--- src/rtl/gpio_32_output_ctrl.sv ---
// gpio_32_output_ctrl
// Owns the 32-bit GPIO output data and output-enable registers that feed the pad ring.
// Decoded register commands from the APB slave are applied bitwise under a mask, and any
// bit can be given a timed hardware one-shot. The one-shot inverts the bit for a set
// number of PCLK cycles, puts the saved value back and strobes pulse_done for that bit.
// Every output comes straight from a flop, so a command sampled at an edge is visible
// right after that same edge.

module gpio_32_output_ctrl (
    input  logic        PCLK,
    input  logic        PRESETn,
    input  logic        cmd_valid,
    input  logic [2:0]  cmd_op,
    input  logic [31:0] cmd_mask,
    input  logic [31:0] cmd_data,
    input  logic [15:0] pulse_cfg,
    output logic [31:0] gpio_out,
    output logic [31:0] gpio_oe,
    output logic [31:0] pulse_active,
    output logic [31:0] pulse_done
);

    // Command opcodes as the APB decoder presents them; 6 and 7 are reserved and do nothing.
    typedef enum logic [2:0] {
        OP_WRITE    = 3'd0,
        OP_SET      = 3'd1,
        OP_CLR      = 3'd2,
        OP_TOGGLE   = 3'd3,
        OP_PULSE    = 3'd4,
        OP_OE_WRITE = 3'd5,
        OP_RSVD6    = 3'd6,
        OP_RSVD7    = 3'd7
    } op_e;

    op_e op;
    assign op = op_e'(cmd_op);

    // Architectural state.
    logic [31:0] out_q,    out_d;
    logic [31:0] oe_q,     oe_d;
    logic [31:0] active_q, active_d;
    logic [31:0] done_q,   done_d;
    logic [31:0] save_q,   save_d;
    logic [15:0] cnt_q [32];
    logic [15:0] cnt_d [32];

    // Decoded command views, one per kind of command.
    logic [31:0] level_mask;
    logic [31:0] level_value;
    logic [31:0] pulse_mask;
    logic [31:0] oe_mask;

    // Sort the command into the bits it touches.
    // A level op (WRITE/SET/CLR/TOGGLE) gives every touched bit a new value and cancels
    // any pulse running on it. A PULSE with a zero length is treated as if no command
    // arrived, so pulses that are already running keep counting down.
    always_comb begin
        level_mask  = '0;
        level_value = out_q;
        pulse_mask  = '0;
        oe_mask     = '0;
        if (cmd_valid) begin
            case (op)
                OP_WRITE: begin
                    level_mask  = cmd_mask;
                    level_value = cmd_data;
                end
                OP_SET: begin
                    level_mask  = cmd_mask;
                    level_value = '1;
                end
                OP_CLR: begin
                    level_mask  = cmd_mask;
                    level_value = '0;
                end
                OP_TOGGLE: begin
                    level_mask  = cmd_mask;
                    level_value = ~out_q;
                end
                OP_PULSE: begin
                    if (pulse_cfg != 16'd0) begin
                        pulse_mask = cmd_mask;
                    end
                end
                OP_OE_WRITE: begin
                    oe_mask = cmd_mask;
                end
                default: begin
                    level_mask = '0;
                end
            endcase
        end
    end

    // The output-enable register only changes on OE_WRITE, and only in the masked bits.
    // Pulses never look at it.
    always_comb begin
        oe_d = (oe_q & ~oe_mask) | (cmd_data & oe_mask);
    end

    // Per-bit next-state logic for the output value and its one-shot.
    // A command on a bit beats that bit's own expiry in the same cycle.
    // Retriggering an active bit only reloads its counter. The bit stays inverted and the
    // original value stays saved, so the pulse is simply stretched.
    // A bit expires when its counter would go from 1 to 0. At that point the saved value
    // is restored and a single-cycle done strobe is raised.
    always_comb begin
        out_d    = out_q;
        save_d   = save_q;
        active_d = active_q;
        done_d   = '0;
        cnt_d    = cnt_q;
        for (int i = 0; i < 32; i++) begin
            if (level_mask[i]) begin
                out_d[i]    = level_value[i];
                active_d[i] = 1'b0;
                cnt_d[i]    = '0;
            end else if (pulse_mask[i]) begin
                cnt_d[i] = pulse_cfg;
                if (!active_q[i]) begin
                    save_d[i]   = out_q[i];
                    out_d[i]    = ~out_q[i];
                    active_d[i] = 1'b1;
                end
            end else if (active_q[i]) begin
                if (cnt_q[i] == 16'd1) begin
                    out_d[i]    = save_q[i];
                    active_d[i] = 1'b0;
                    done_d[i]   = 1'b1;
                    cnt_d[i]    = '0;
                end else begin
                    cnt_d[i] = cnt_q[i] - 16'd1;
                end
            end
        end
    end

    // State registers with synchronous active-low reset.
    // A reset in the middle of a pulse just drops it, without a done strobe.
    always_ff @(posedge PCLK) begin
        if (!PRESETn) begin
            out_q    <= '0;
            oe_q     <= '0;
            active_q <= '0;
            done_q   <= '0;
            save_q   <= '0;
            for (int i = 0; i < 32; i++) begin
                cnt_q[i] <= '0;
            end
        end else begin
            out_q    <= out_d;
            oe_q     <= oe_d;
            active_q <= active_d;
            done_q   <= done_d;
            save_q   <= save_d;
            for (int i = 0; i < 32; i++) begin
                cnt_q[i] <= cnt_d[i];
            end
        end
    end

    assign gpio_out     = out_q;
    assign gpio_oe      = oe_q;
    assign pulse_active = active_q;
    assign pulse_done   = done_q;

endmodule

--- config.mk ---
export PLATFORM = ihp-sg13g2
export DESIGN_NAME = gpio_32_output_ctrl
export DESIGN_NICKNAME = d
export VERILOG_FILES = /design/src/rtl/gpio_32_output_ctrl.sv
export SDC_FILE = /design/constraint.sdc
export NUM_CORES = 2
export LEC_CHECK = 0
export CORE_ASPECT_RATIO = 0.6
export CORE_MARGIN = 25
export CORE_UTILIZATION = 64
export CTS_CLUSTER_SIZE = 6
export DETAILED_ROUTE_END_ITERATION = 7
export DONT_BUFFER_PORTS = 1
export PLACE_DENSITY = 0.83
export SYNTH_ARGS = -nofsm -noshare
export SYNTH_HDL_FRONTEND = slang
export SYNTH_SLANG_ARGS = --single-unit
export TNS_END_PERCENT = 100
--- constraint.sdc ---
create_clock -name PCLK -period 1.8 [get_ports PCLK]
set_input_delay 0.18 -clock PCLK [delete_from_list [all_inputs] [get_ports PCLK]]
set_output_delay 0.18 -clock PCLK [all_outputs]
set_load 0.005 [all_outputs]
--- ihp-sg13g2_excerpts/config.mk ---
# Some lines of ihp-sg13g2/config.mk
# The design's config.mk overrides what is set with ?=.
export DONT_USE_CELLS += \
sg13g2_lgcp_1 \
sg13g2_sighold \
sg13g2_slgcp_1 \
sg13g2_dfrbp_2
export MIN_ROUTING_LAYER    ?= Metal2
export MAX_ROUTING_LAYER    ?= Metal5
--- ihp-sg13g2_excerpts/tech.lef ---
# Some lines of ihp-sg13g2/lef/sg13g2_tech.lef
LAYER Metal2
  TYPE ROUTING ;
  DIRECTION VERTICAL ;
  PITCH 0.48 ;
  WIDTH 0.20 ;
END Metal2
LAYER Metal3
  TYPE ROUTING ;
  DIRECTION HORIZONTAL ;
  PITCH 0.42 ;
  WIDTH 0.20 ;
END Metal3
LAYER Metal4
  TYPE ROUTING ;
  DIRECTION VERTICAL ;
  PITCH 0.48 ;
  WIDTH 0.20 ;
END Metal4
LAYER Metal5
  TYPE ROUTING ;
  DIRECTION HORIZONTAL ;
  PITCH 0.42 ;
  WIDTH 0.20 ;
END Metal5
# Some lines of ihp-sg13g2/lef/sg13g2_stdcell.lef
SITE CoreSite
  CLASS CORE ;
  SIZE 0.48 BY 3.78 ;
END CoreSite
--- ihp-sg13g2_excerpts/setRC.tcl ---
# Some lines of ihp-sg13g2/setRC.tcl
# kohm/um and pF/um, for estimates until the routed wires are extracted.
set_layer_rc -layer Metal2 -resistance 2.53519E-03 -capacitance 1.69121E-04
set_layer_rc -layer Metal3 -resistance 1.54329E-03 -capacitance 1.82832E-04
set_layer_rc -layer Metal4 -resistance 6.31424E-04 -capacitance 1.66454E-04
set_layer_rc -layer Metal5 -resistance 6.84051E-04 -capacitance 8.57431E-05
set_wire_rc -signal -resistance 2.07259E-03 -capacitance 1.73072E-04
set_wire_rc -clock -resistance 2.48603E-03 -capacitance 1.44812E-04
--- ihp-sg13g2_excerpts/cells.lib ---
/* An excerpt, not the whole library; the values are those that the flow read. It holds, for a
   selection of cell families, the type with the most instances after synthesis. It also covers part
   of the worst setup path after layout. Some of that path's arcs have their delay table, with only
   the index points near the path's slews and loads. Of an arc's conditions, only those that set its
   delay on the path are kept. Everything else is left out. */
/* ihp-sg13g2/lib/sg13g2_stdcell_typ_1p20V_25C.lib */
library (sg13g2_stdcell_typ_1p20V_25C) {
  delay_model : table_lookup;
  capacitive_load_unit (1,pf);
  leakage_power_unit : "1pW";
  time_unit : "1ns";
  voltage_unit : "1V";
  nom_temperature : 25;
  nom_voltage : 1.2;
  operating_conditions (sg13g2_stdcell_typ_1p20V_25C) {
    process : 1;
    temperature : 25;
    voltage : 1.2;
  }
  lu_table_template (TIMING_DELAY_7x7ds1) {
    variable_1 : input_net_transition;
    variable_2 : total_output_net_capacitance;
  }
  cell (sg13g2_a21oi_1) {
    area : 9.072;
    cell_leakage_power : 114.477;
    pin (Y) {
      direction : "output";
      function : "!((A1*A2)+B1)";
    }
    pin (A1) {
      direction : "input";
      capacitance : 0.00301392;
    }
    pin (A2) {
      direction : "input";
      capacitance : 0.00304949;
    }
    pin (B1) {
      direction : "input";
      capacitance : 0.00287829;
    }
  }
  cell (sg13g2_buf_4) {
    area : 14.5152;
    pin (X) {
      direction : "output";
      function : "A";
      timing () {
        related_pin : "A";
        timing_sense : positive_unate;
        timing_type : combinational;
        cell_fall (TIMING_DELAY_7x7ds1) {
          index_1 ("0.0966, 0.174");
          index_2 ("0.001, 0.0936");
          values ( \
            "0.0998451, 0.165055", \
            "0.124525, 0.191821" \
          );
        }
      }
    }
    pin (A) {
      direction : "input";
      capacitance : 0.00370215;
    }
  }
  cell (sg13g2_dfrbpq_1) {
    area : 48.9888;
    cell_leakage_power : 510.516;
    pin (Q) {
      direction : "output";
      function : "IQ";
      timing () {
        related_pin : "CLK";
        timing_sense : non_unate;
        timing_type : rising_edge;
        cell_fall (TIMING_DELAY_7x7ds1) {
          index_1 ("0.0186, 0.0966, 0.174");
          index_2 ("0.001, 0.0234, 0.039");
          values ( \
            "0.154285, 0.209118, 0.243731", \
            "0.191894, 0.246853, 0.281603", \
            "0.217177, 0.272107, 0.306819" \
          );
        }
      }
    }
    pin (CLK) {
      direction : "input";
      capacitance : 0.00276968;
    }
    pin (D) {
      direction : "input";
      capacitance : 0.00141962;
    }
    pin (RESET_B) {
      direction : "input";
      capacitance : 0.00508666;
    }
    ff (IQ,IQN) {
      clear : "RESET_B'";
      clocked_on : "CLK";
      next_state : "D";
    }
  }
  cell (sg13g2_mux2_1) {
    area : 18.144;
    pin (X) {
      direction : "output";
      function : "(!S*A0)+(S*A1)";
      timing () {
        related_pin : "S";
        timing_sense : negative_unate;
        timing_type : combinational;
        when : "(A0 * !A1)";
        cell_rise (TIMING_DELAY_7x7ds1) {
          index_1 ("0.0186, 0.0966, 0.174");
          index_2 ("0.001, 0.0234, 0.039");
          values ( \
            "0.115562, 0.184804, 0.228487", \
            "0.148863, 0.218209, 0.261906", \
            "0.169573, 0.238893, 0.282511" \
          );
        }
      }
    }
    pin (A0) {
      direction : "input";
      capacitance : 0.00278055;
    }
    pin (A1) {
      direction : "input";
      capacitance : 0.00288461;
    }
    pin (S) {
      direction : "input";
      capacitance : 0.00505031;
    }
  }
  cell (sg13g2_nand4_1) {
    area : 10.8864;
    pin (Y) {
      direction : "output";
      function : "!(A*B*C*D)";
      timing () {
        related_pin : "B";
        timing_sense : negative_unate;
        timing_type : combinational;
        cell_fall (TIMING_DELAY_7x7ds1) {
          index_1 ("0.0966, 0.174");
          index_2 ("0.001, 0.0234, 0.039");
          values ( \
            "0.0971045, 0.281225, 0.404159", \
            "0.115536, 0.311595, 0.435433" \
          );
        }
      }
    }
    pin (A) {
      direction : "input";
      capacitance : 0.00287103;
    }
    pin (B) {
      direction : "input";
      capacitance : 0.00301034;
    }
    pin (C) {
      direction : "input";
      capacitance : 0.00302907;
    }
    pin (D) {
      direction : "input";
      capacitance : 0.00299934;
    }
  }
  cell (sg13g2_nor2_1) {
    area : 7.2576;
    cell_leakage_power : 82.9235;
    pin (Y) {
      direction : "output";
      function : "!(A+B)";
    }
    pin (A) {
      direction : "input";
      capacitance : 0.00304068;
    }
    pin (B) {
      direction : "input";
      capacitance : 0.00291906;
    }
  }
  cell (sg13g2_nor4_1) {
    area : 10.8864;
    pin (Y) {
      direction : "output";
      function : "!(A+B+C+D)";
      timing () {
        related_pin : "A";
        timing_sense : negative_unate;
        timing_type : combinational;
        cell_rise (TIMING_DELAY_7x7ds1) {
          index_1 ("0.0186, 0.0966");
          index_2 ("0.001, 0.0234, 0.039");
          values ( \
            "0.11587, 0.382602, 0.56597", \
            "0.141161, 0.408673, 0.592505" \
          );
        }
      }
    }
    pin (A) {
      direction : "input";
      capacitance : 0.00298675;
    }
    pin (B) {
      direction : "input";
      capacitance : 0.003003;
    }
    pin (C) {
      direction : "input";
      capacitance : 0.00297233;
    }
    pin (D) {
      direction : "input";
      capacitance : 0.00283259;
    }
  }
  cell (sg13g2_o21ai_1) {
    area : 9.072;
    cell_leakage_power : 126.64;
    pin (Y) {
      direction : "output";
      function : "!((A1+A2)*B1)";
    }
    pin (A1) {
      direction : "input";
      capacitance : 0.00337155;
    }
    pin (A2) {
      direction : "input";
      capacitance : 0.0033406;
    }
    pin (B1) {
      direction : "input";
      capacitance : 0.00320963;
    }
  }
  cell (sg13g2_or4_1) {
    area : 14.5152;
    pin (X) {
      direction : "output";
      function : "(A+B+C+D)";
      timing () {
        related_pin : "A";
        timing_sense : positive_unate;
        timing_type : combinational;
        cell_fall (TIMING_DELAY_7x7ds1) {
          index_1 ("0.0186, 0.0966, 0.174");
          index_2 ("0.001, 0.0234");
          values ( \
            "0.186325, 0.273292", \
            "0.21251, 0.299456", \
            "0.231399, 0.318971" \
          );
        }
      }
    }
    pin (A) {
      direction : "input";
      capacitance : 0.00258785;
    }
    pin (B) {
      direction : "input";
      capacitance : 0.00249715;
    }
    pin (C) {
      direction : "input";
      capacitance : 0.00246439;
    }
    pin (D) {
      direction : "input";
      capacitance : 0.00238229;
    }
  }
}
; Cells and area after synthesis, for the excerpt's cell types
[synth_cell_usage]
columns = cell_type, n, area_um2
row1 = nor2_1, 781, 5668.2
row2 = dfrbpq_1, 672, 32920.5
row3 = o21ai_1, 285, 2585.5
row4 = a21oi_1, 271, 2458.5
row5 = nor4_1, 107, 1164.8
row6 = buf_4, 104, 1509.6
row7 = nand4_1, 59, 642.3
row8 = mux2_1, 33, 598.8
row9 = or4_1, 24, 348.4
row10 = types not in the excerpt (30), 2505, 24928.8
row11 = total, 4841, 72825.3

; Worst setup path after layout, arc by arc
; Extracted parasitics: loads include the wires, and delays are computed at the effective capacitance, not at the whole load.
[layout_path_start]
path_kind = reg-to-reg
launch_clk_at_ns = 0.3474
[layout_arcs]
columns = cell_type, arc, edge_in_out, wire_delay_in_ns, input_transition_ns, load_pF, cell_delay_ns, t_out_ns
row1 = dfrbpq_1, CLK to Q, rise to fall, 0.0000, 0.0219, 0.0184, 0.1984, 0.5458
row2 = or4_1, A to X, fall to fall, 0.0002, 0.0643, 0.0205, 0.2773, 0.8232
row3 = nor2_1, A to Y, fall to rise, 0.0003, 0.1021, 0.0105, 0.1259, 0.9494
row4 = nand4_1, B to Y, rise to fall, 0.0002, 0.1073, 0.0051, 0.1340, 1.0836
row5 = buf_4, A to X, fall to fall, 0.0000, 0.1177, 0.0210, 0.1207, 1.2044
row6 = mux2_1, S to X, fall to rise, 0.0003, 0.0333, 0.0039, 0.1309, 1.3355
row7 = nor2_1, B to Y, rise to fall, 0.0000, 0.0421, 0.0051, 0.0392, 1.3747
row8 = nor4_1, A to Y, fall to rise, 0.0000, 0.0380, 0.0042, 0.1602, 1.5350
row9 = dlygate4sd3_1, A to X, rise to rise, 0.0000, 0.1334, 0.0043, 0.4114, 1.9464
[layout_capture]
arrival_ns = 1.9465
t_required_ns = 2.0318
setup_slack_ns = 0.0854

==> metrics.log <==
[metrics] result of the run: finished, violations left
[metrics] violated checks: hold timing, fanout limit
[metrics] Starting Density: 65.2%
[metrics] horizontal extent of the die: 485 µm
[metrics] Synth cell types: 39
[metrics] cell area after layout: 82700 µm²
[metrics] io pins: 214
[metrics] headroom to the max-slew limit: 78.3%
[metrics] Post-synth top flop: sg13g2_dfrbpq_1
[metrics] required arrival time at the worst endpoint: 2.03 ns
[metrics] Worst Hold Class: in -> reg
[metrics] number of DRC violations after detailed routing: 0
[metrics] cell with the biggest individual delay on the critical path: sg13g2_dlygate4sd3_1
[metrics] cell at the root of the clock tree: sg13g2_buf_16
[metrics] total clock sinks: 672
[metrics] Final setup viols: 0
[metrics] clock skew after layout: 0.0148 ns
[metrics] setup_tns: 0 ns
[metrics] final total power: 38.9 mW
[metrics] critical path type: reg -> reg
[metrics] Crit. End Element: flop
[metrics] area of the core: 112000 µm²
[metrics] post-synth design cell area: 72800 µm²
[metrics] minimum clock period: 1.71 ns
[metrics] number of pins with negative max-slew slack in the final report: 0
[metrics] total via count in the routed design: 36624
[metrics] Mapped Avg Cell Area: 15.0 µm²
[metrics] Num CTS Buffers: 129
[metrics] most prevalent standard cell on the critical path: sg13g2_nor2_1
[metrics] post-DR vias/cell: 6.56
[metrics] nets@finish: 5616
[metrics] Taps Inserted: 0
[metrics] floorplan die height: 311 µm
[metrics] top area cells in the synthesized netlist: sg13g2_dfrbpq_1 45%, sg13g2_nor3_1 7.9%, sg13g2_nor2_1 7.8%
[metrics] Filler cells: 4845
[metrics] Pre-Repair DR Iteration Count: 5
[metrics] sequential share of the synthesized area: 45.2%
[metrics] count of buffer and inverter cells on the critical path: 2
[metrics] final count of hold timing violations: 11
[metrics] global placer's final weighted congestion: 0.488
[metrics] unrepaired setup endpoints after global routing: no
[metrics] worst slew pin tran: 0.543 ns
[metrics] largest stage delay on the critical path: 0.41 ns
[metrics] final worst-path cycle share: 95.3%
[metrics] Synth area leader: sg13g2_dfrbpq_1
[metrics] vias in the first global route: 34262
[metrics] initial antenna violation count: 10
[metrics] 1st-iter DRT viols: 3343
[metrics] kind of start point of the critical path: flop
[metrics] power density normalized to cell area: 470 nW/µm²
[metrics] Total Routing Usage GR: 14.9%
[metrics] aggregate global routing overflow: 0
[metrics] sequential cell area: 32900 µm²
[metrics] clock-pin slew of the registers on the worst-case setup and hold paths: 0.02 ns
[metrics] buffer depth of the longest clock path: 3
[metrics] Synth-to-Final Area Change: 13.6%
[metrics] Worst Setup Slack post-DPL: 0.0224 ns
[metrics] top-area cell type share of the netlist area: 45.2%
[metrics] number of standard-cell rows in the floorplan: 68
[metrics] fraction of layout instances using a drive strength above 1: 4.92%
[metrics] largest net degree at the start of global routing: 53
[metrics] total of flip-flops plus latches after synthesis: 672
[metrics] area taken by multi-input logic gates: 33000 µm²
[metrics] total length of routed wires: 183000 µm
[metrics] clock insertion delay at the later pin of the skew report: 0.35 ns
[metrics] Placed Area: 74500 µm²
[metrics] maximum clock frequency: 0.583 GHz
[metrics] worst hold margin: -0.0142 ns
[metrics] LEAKAGE: 2340 nW
[metrics] wire length of the first global-routing pass: 262000 µm
[metrics] max-fanout violation count: 1
[metrics] Die ar.: 151000 µm²
[metrics] H-tree Lvls: 4
[metrics] cell chain of the critical path: or4_1, nor2_1, nand4_1, buf_4, mux2_1, nor2_1, nor4_1, dlygate4sd3_1
[metrics] family with the most delay on the worst path: simple AND/OR/NAND/NOR gates
[metrics] remaining number of nets flagged by the antenna check after routing: 0
[metrics] maximum fanout along the worst path: 4
[metrics] Peak supply drop: 7.12 mV
[metrics] DPL Wire Length: 113000 µm
[metrics] IO buf count: 0
[metrics] count of warnings emitted by yosys: 1
[metrics] MaxCap Viol Count: 0
[metrics] average detailed-routed wire length per instance: 32.8 µm
[metrics] worst path arrival time: 1.95 ns
[metrics] clock tree from TritonCTS: done
[metrics] Worst Slack Setup Final: 0.0854 ns
[metrics] cells after synthesis: 4841
-- synthesized netlist by cell type (5+ instances only) --
library cell	count
sg13g2_nand2b_1	107
sg13g2_nor2_1	781
sg13g2_mux2_1	33
sg13g2_a22oi_1	29
sg13g2_xor2_1	122
sg13g2_nor2b_2	5
sg13g2_and4_1	11
sg13g2_or4_1	24
sg13g2_nand4_1	59
sg13g2_nor3_1	638
sg13g2_inv_1	96
sg13g2_a21oi_1	271
sg13g2_nor2b_1	163
sg13g2_xnor2_1	167
sg13g2_nor3_2	17
sg13g2_nand2_1	239
sg13g2_nor4_1	107
sg13g2_and3_1	45
sg13g2_and2_1	82
sg13g2_o21ai_1	285
sg13g2_a221oi_1	48
sg13g2_nand3_1	80
sg13g2_buf_1	253
sg13g2_buf_8	44
sg13g2_nand2_2	7
sg13g2_nand3b_1	40
sg13g2_dfrbpq_1	672
sg13g2_a21o_1	12
sg13g2_or2_1	40
sg13g2_buf_4	104
sg13g2_or3_1	25
sg13g2_buf_2	209
sg13g2_nor4_2	17
-- path summary, 6_finish.rpt --
| check | from | endpoint | slack (ns) | cells after the start |
|---|---|---|---|---|
| setup / recovery | cnt_q[370] | gpio_out[8] | 0.09 | 8 |
| hold / removal | pulse_cfg[13] | cnt_q[445] | -0.01 | 2 |
| setup reg to reg | cnt_q[370] | gpio_out[8] | 0.09 | 8 |
| hold reg to reg | save_q[22] | save_q[22] | 0.30 | 2 |
-- registers in the layout, summed over array words and instances (netlist names) --
| name | flops |
|---|---|
| cnt_q | 512 |
| gpio_out | 32 |
| pulse_active | 32 |
| gpio_oe | 32 |
| pulse_done | 32 |
| save_q | 32 |
-- final cells by class --
class                   count  area share, %
repair buffers            498           6.23
clock buffers             129           7.08
diodes                     59          0.388
multi-input cells        3459           40.0
inverters                  98          0.649
tie cells                 672           5.90
flip-flops and latches    672           39.8
-- worst register-to-register path: cells and delay by family, from the launching register on --
family / cells / stage delay, ns
and+or+nand+nor: 5 / 0.74
DFF: 1 / 0.20
muxes: 1 / 0.13
buffers and inverters: 2 / 0.53
-- through the flow --
stage	util, %	std cells	hold WS [ns]
after global placement	66.6	5260	0.289
after floorplan	-	5512	0.279
after global routing	73.9	5563	-0.00857
final	74.0	5587	-0.0142
after CTS	73.4	5498	0.00395
after detailed placement	66.7	5264	0.292
-- kinds of logic after synthesis --
logic type | count (synthesis) | share of synthesized area, %
buffers and inverters | 709 | 9.42
xor gates and xnor gates | 289 | 5.76
muxes | 33 | 0.822
other | 1 | 0.00997
and+or+nand+nor | 2492 | 30.3
AOI/OAI and AO/OA | 645 | 8.52
DFF | 672 | 45.2
-- cell usage in the layout, fill, tap and decap left out, types with 59 or more instances in the layout --
cell type / synthesis / layout
sg13g2_tiehi: 1 / 672
sg13g2_o21ai_1: 285 / 285
sg13g2_buf_2: 209 / 61
sg13g2_xnor2_1: 167 / 167
sg13g2_buf_16: 1 / 129
sg13g2_nor3_1: 638 / 638
sg13g2_antennanp: 0 / 59
sg13g2_a21oi_1: 271 / 271
sg13g2_nor4_1: 107 / 107
sg13g2_nand3_1: 80 / 80
sg13g2_xor2_1: 122 / 122
sg13g2_nand2_1: 239 / 239
sg13g2_nand2b_1: 107 / 107
sg13g2_dlygate4sd3_1: 0 / 113
sg13g2_buf_1: 253 / 296
sg13g2_dfrbpq_1: 672 / 672
sg13g2_nor2_1: 781 / 780
sg13g2_nand4_1: 59 / 59
sg13g2_nor2b_1: 163 / 163
sg13g2_inv_1: 96 / 96
sg13g2_and2_1: 82 / 82
-- repair_timing --
item / CTS / global route
hold buffers: 105 / 8
setup buffers: 0 / 1
endpoints found under the hold margin: 237 / 13
gates resized for setup: 0 / 1
setup endpoints to repair: 0 / 3
-- where the power goes --
group / internal (mW) / switching (mW)
Combinational: 0.854 / 1.51
Clock: 10.4 / 4.99
Sequential: 20.8 / 0.286
Total: 32.1 / 6.79
-- layer usage --
layer	up-vias	GRT usage, %	wire [µm]
Metal1	17484	-	-
Metal2	17092	34.6	83400
Metal3	1972	24.5	81800
Metal4	76	1.46	16900
Metal5	-	0.0424	1050
(Power assumes the default switching activity.)
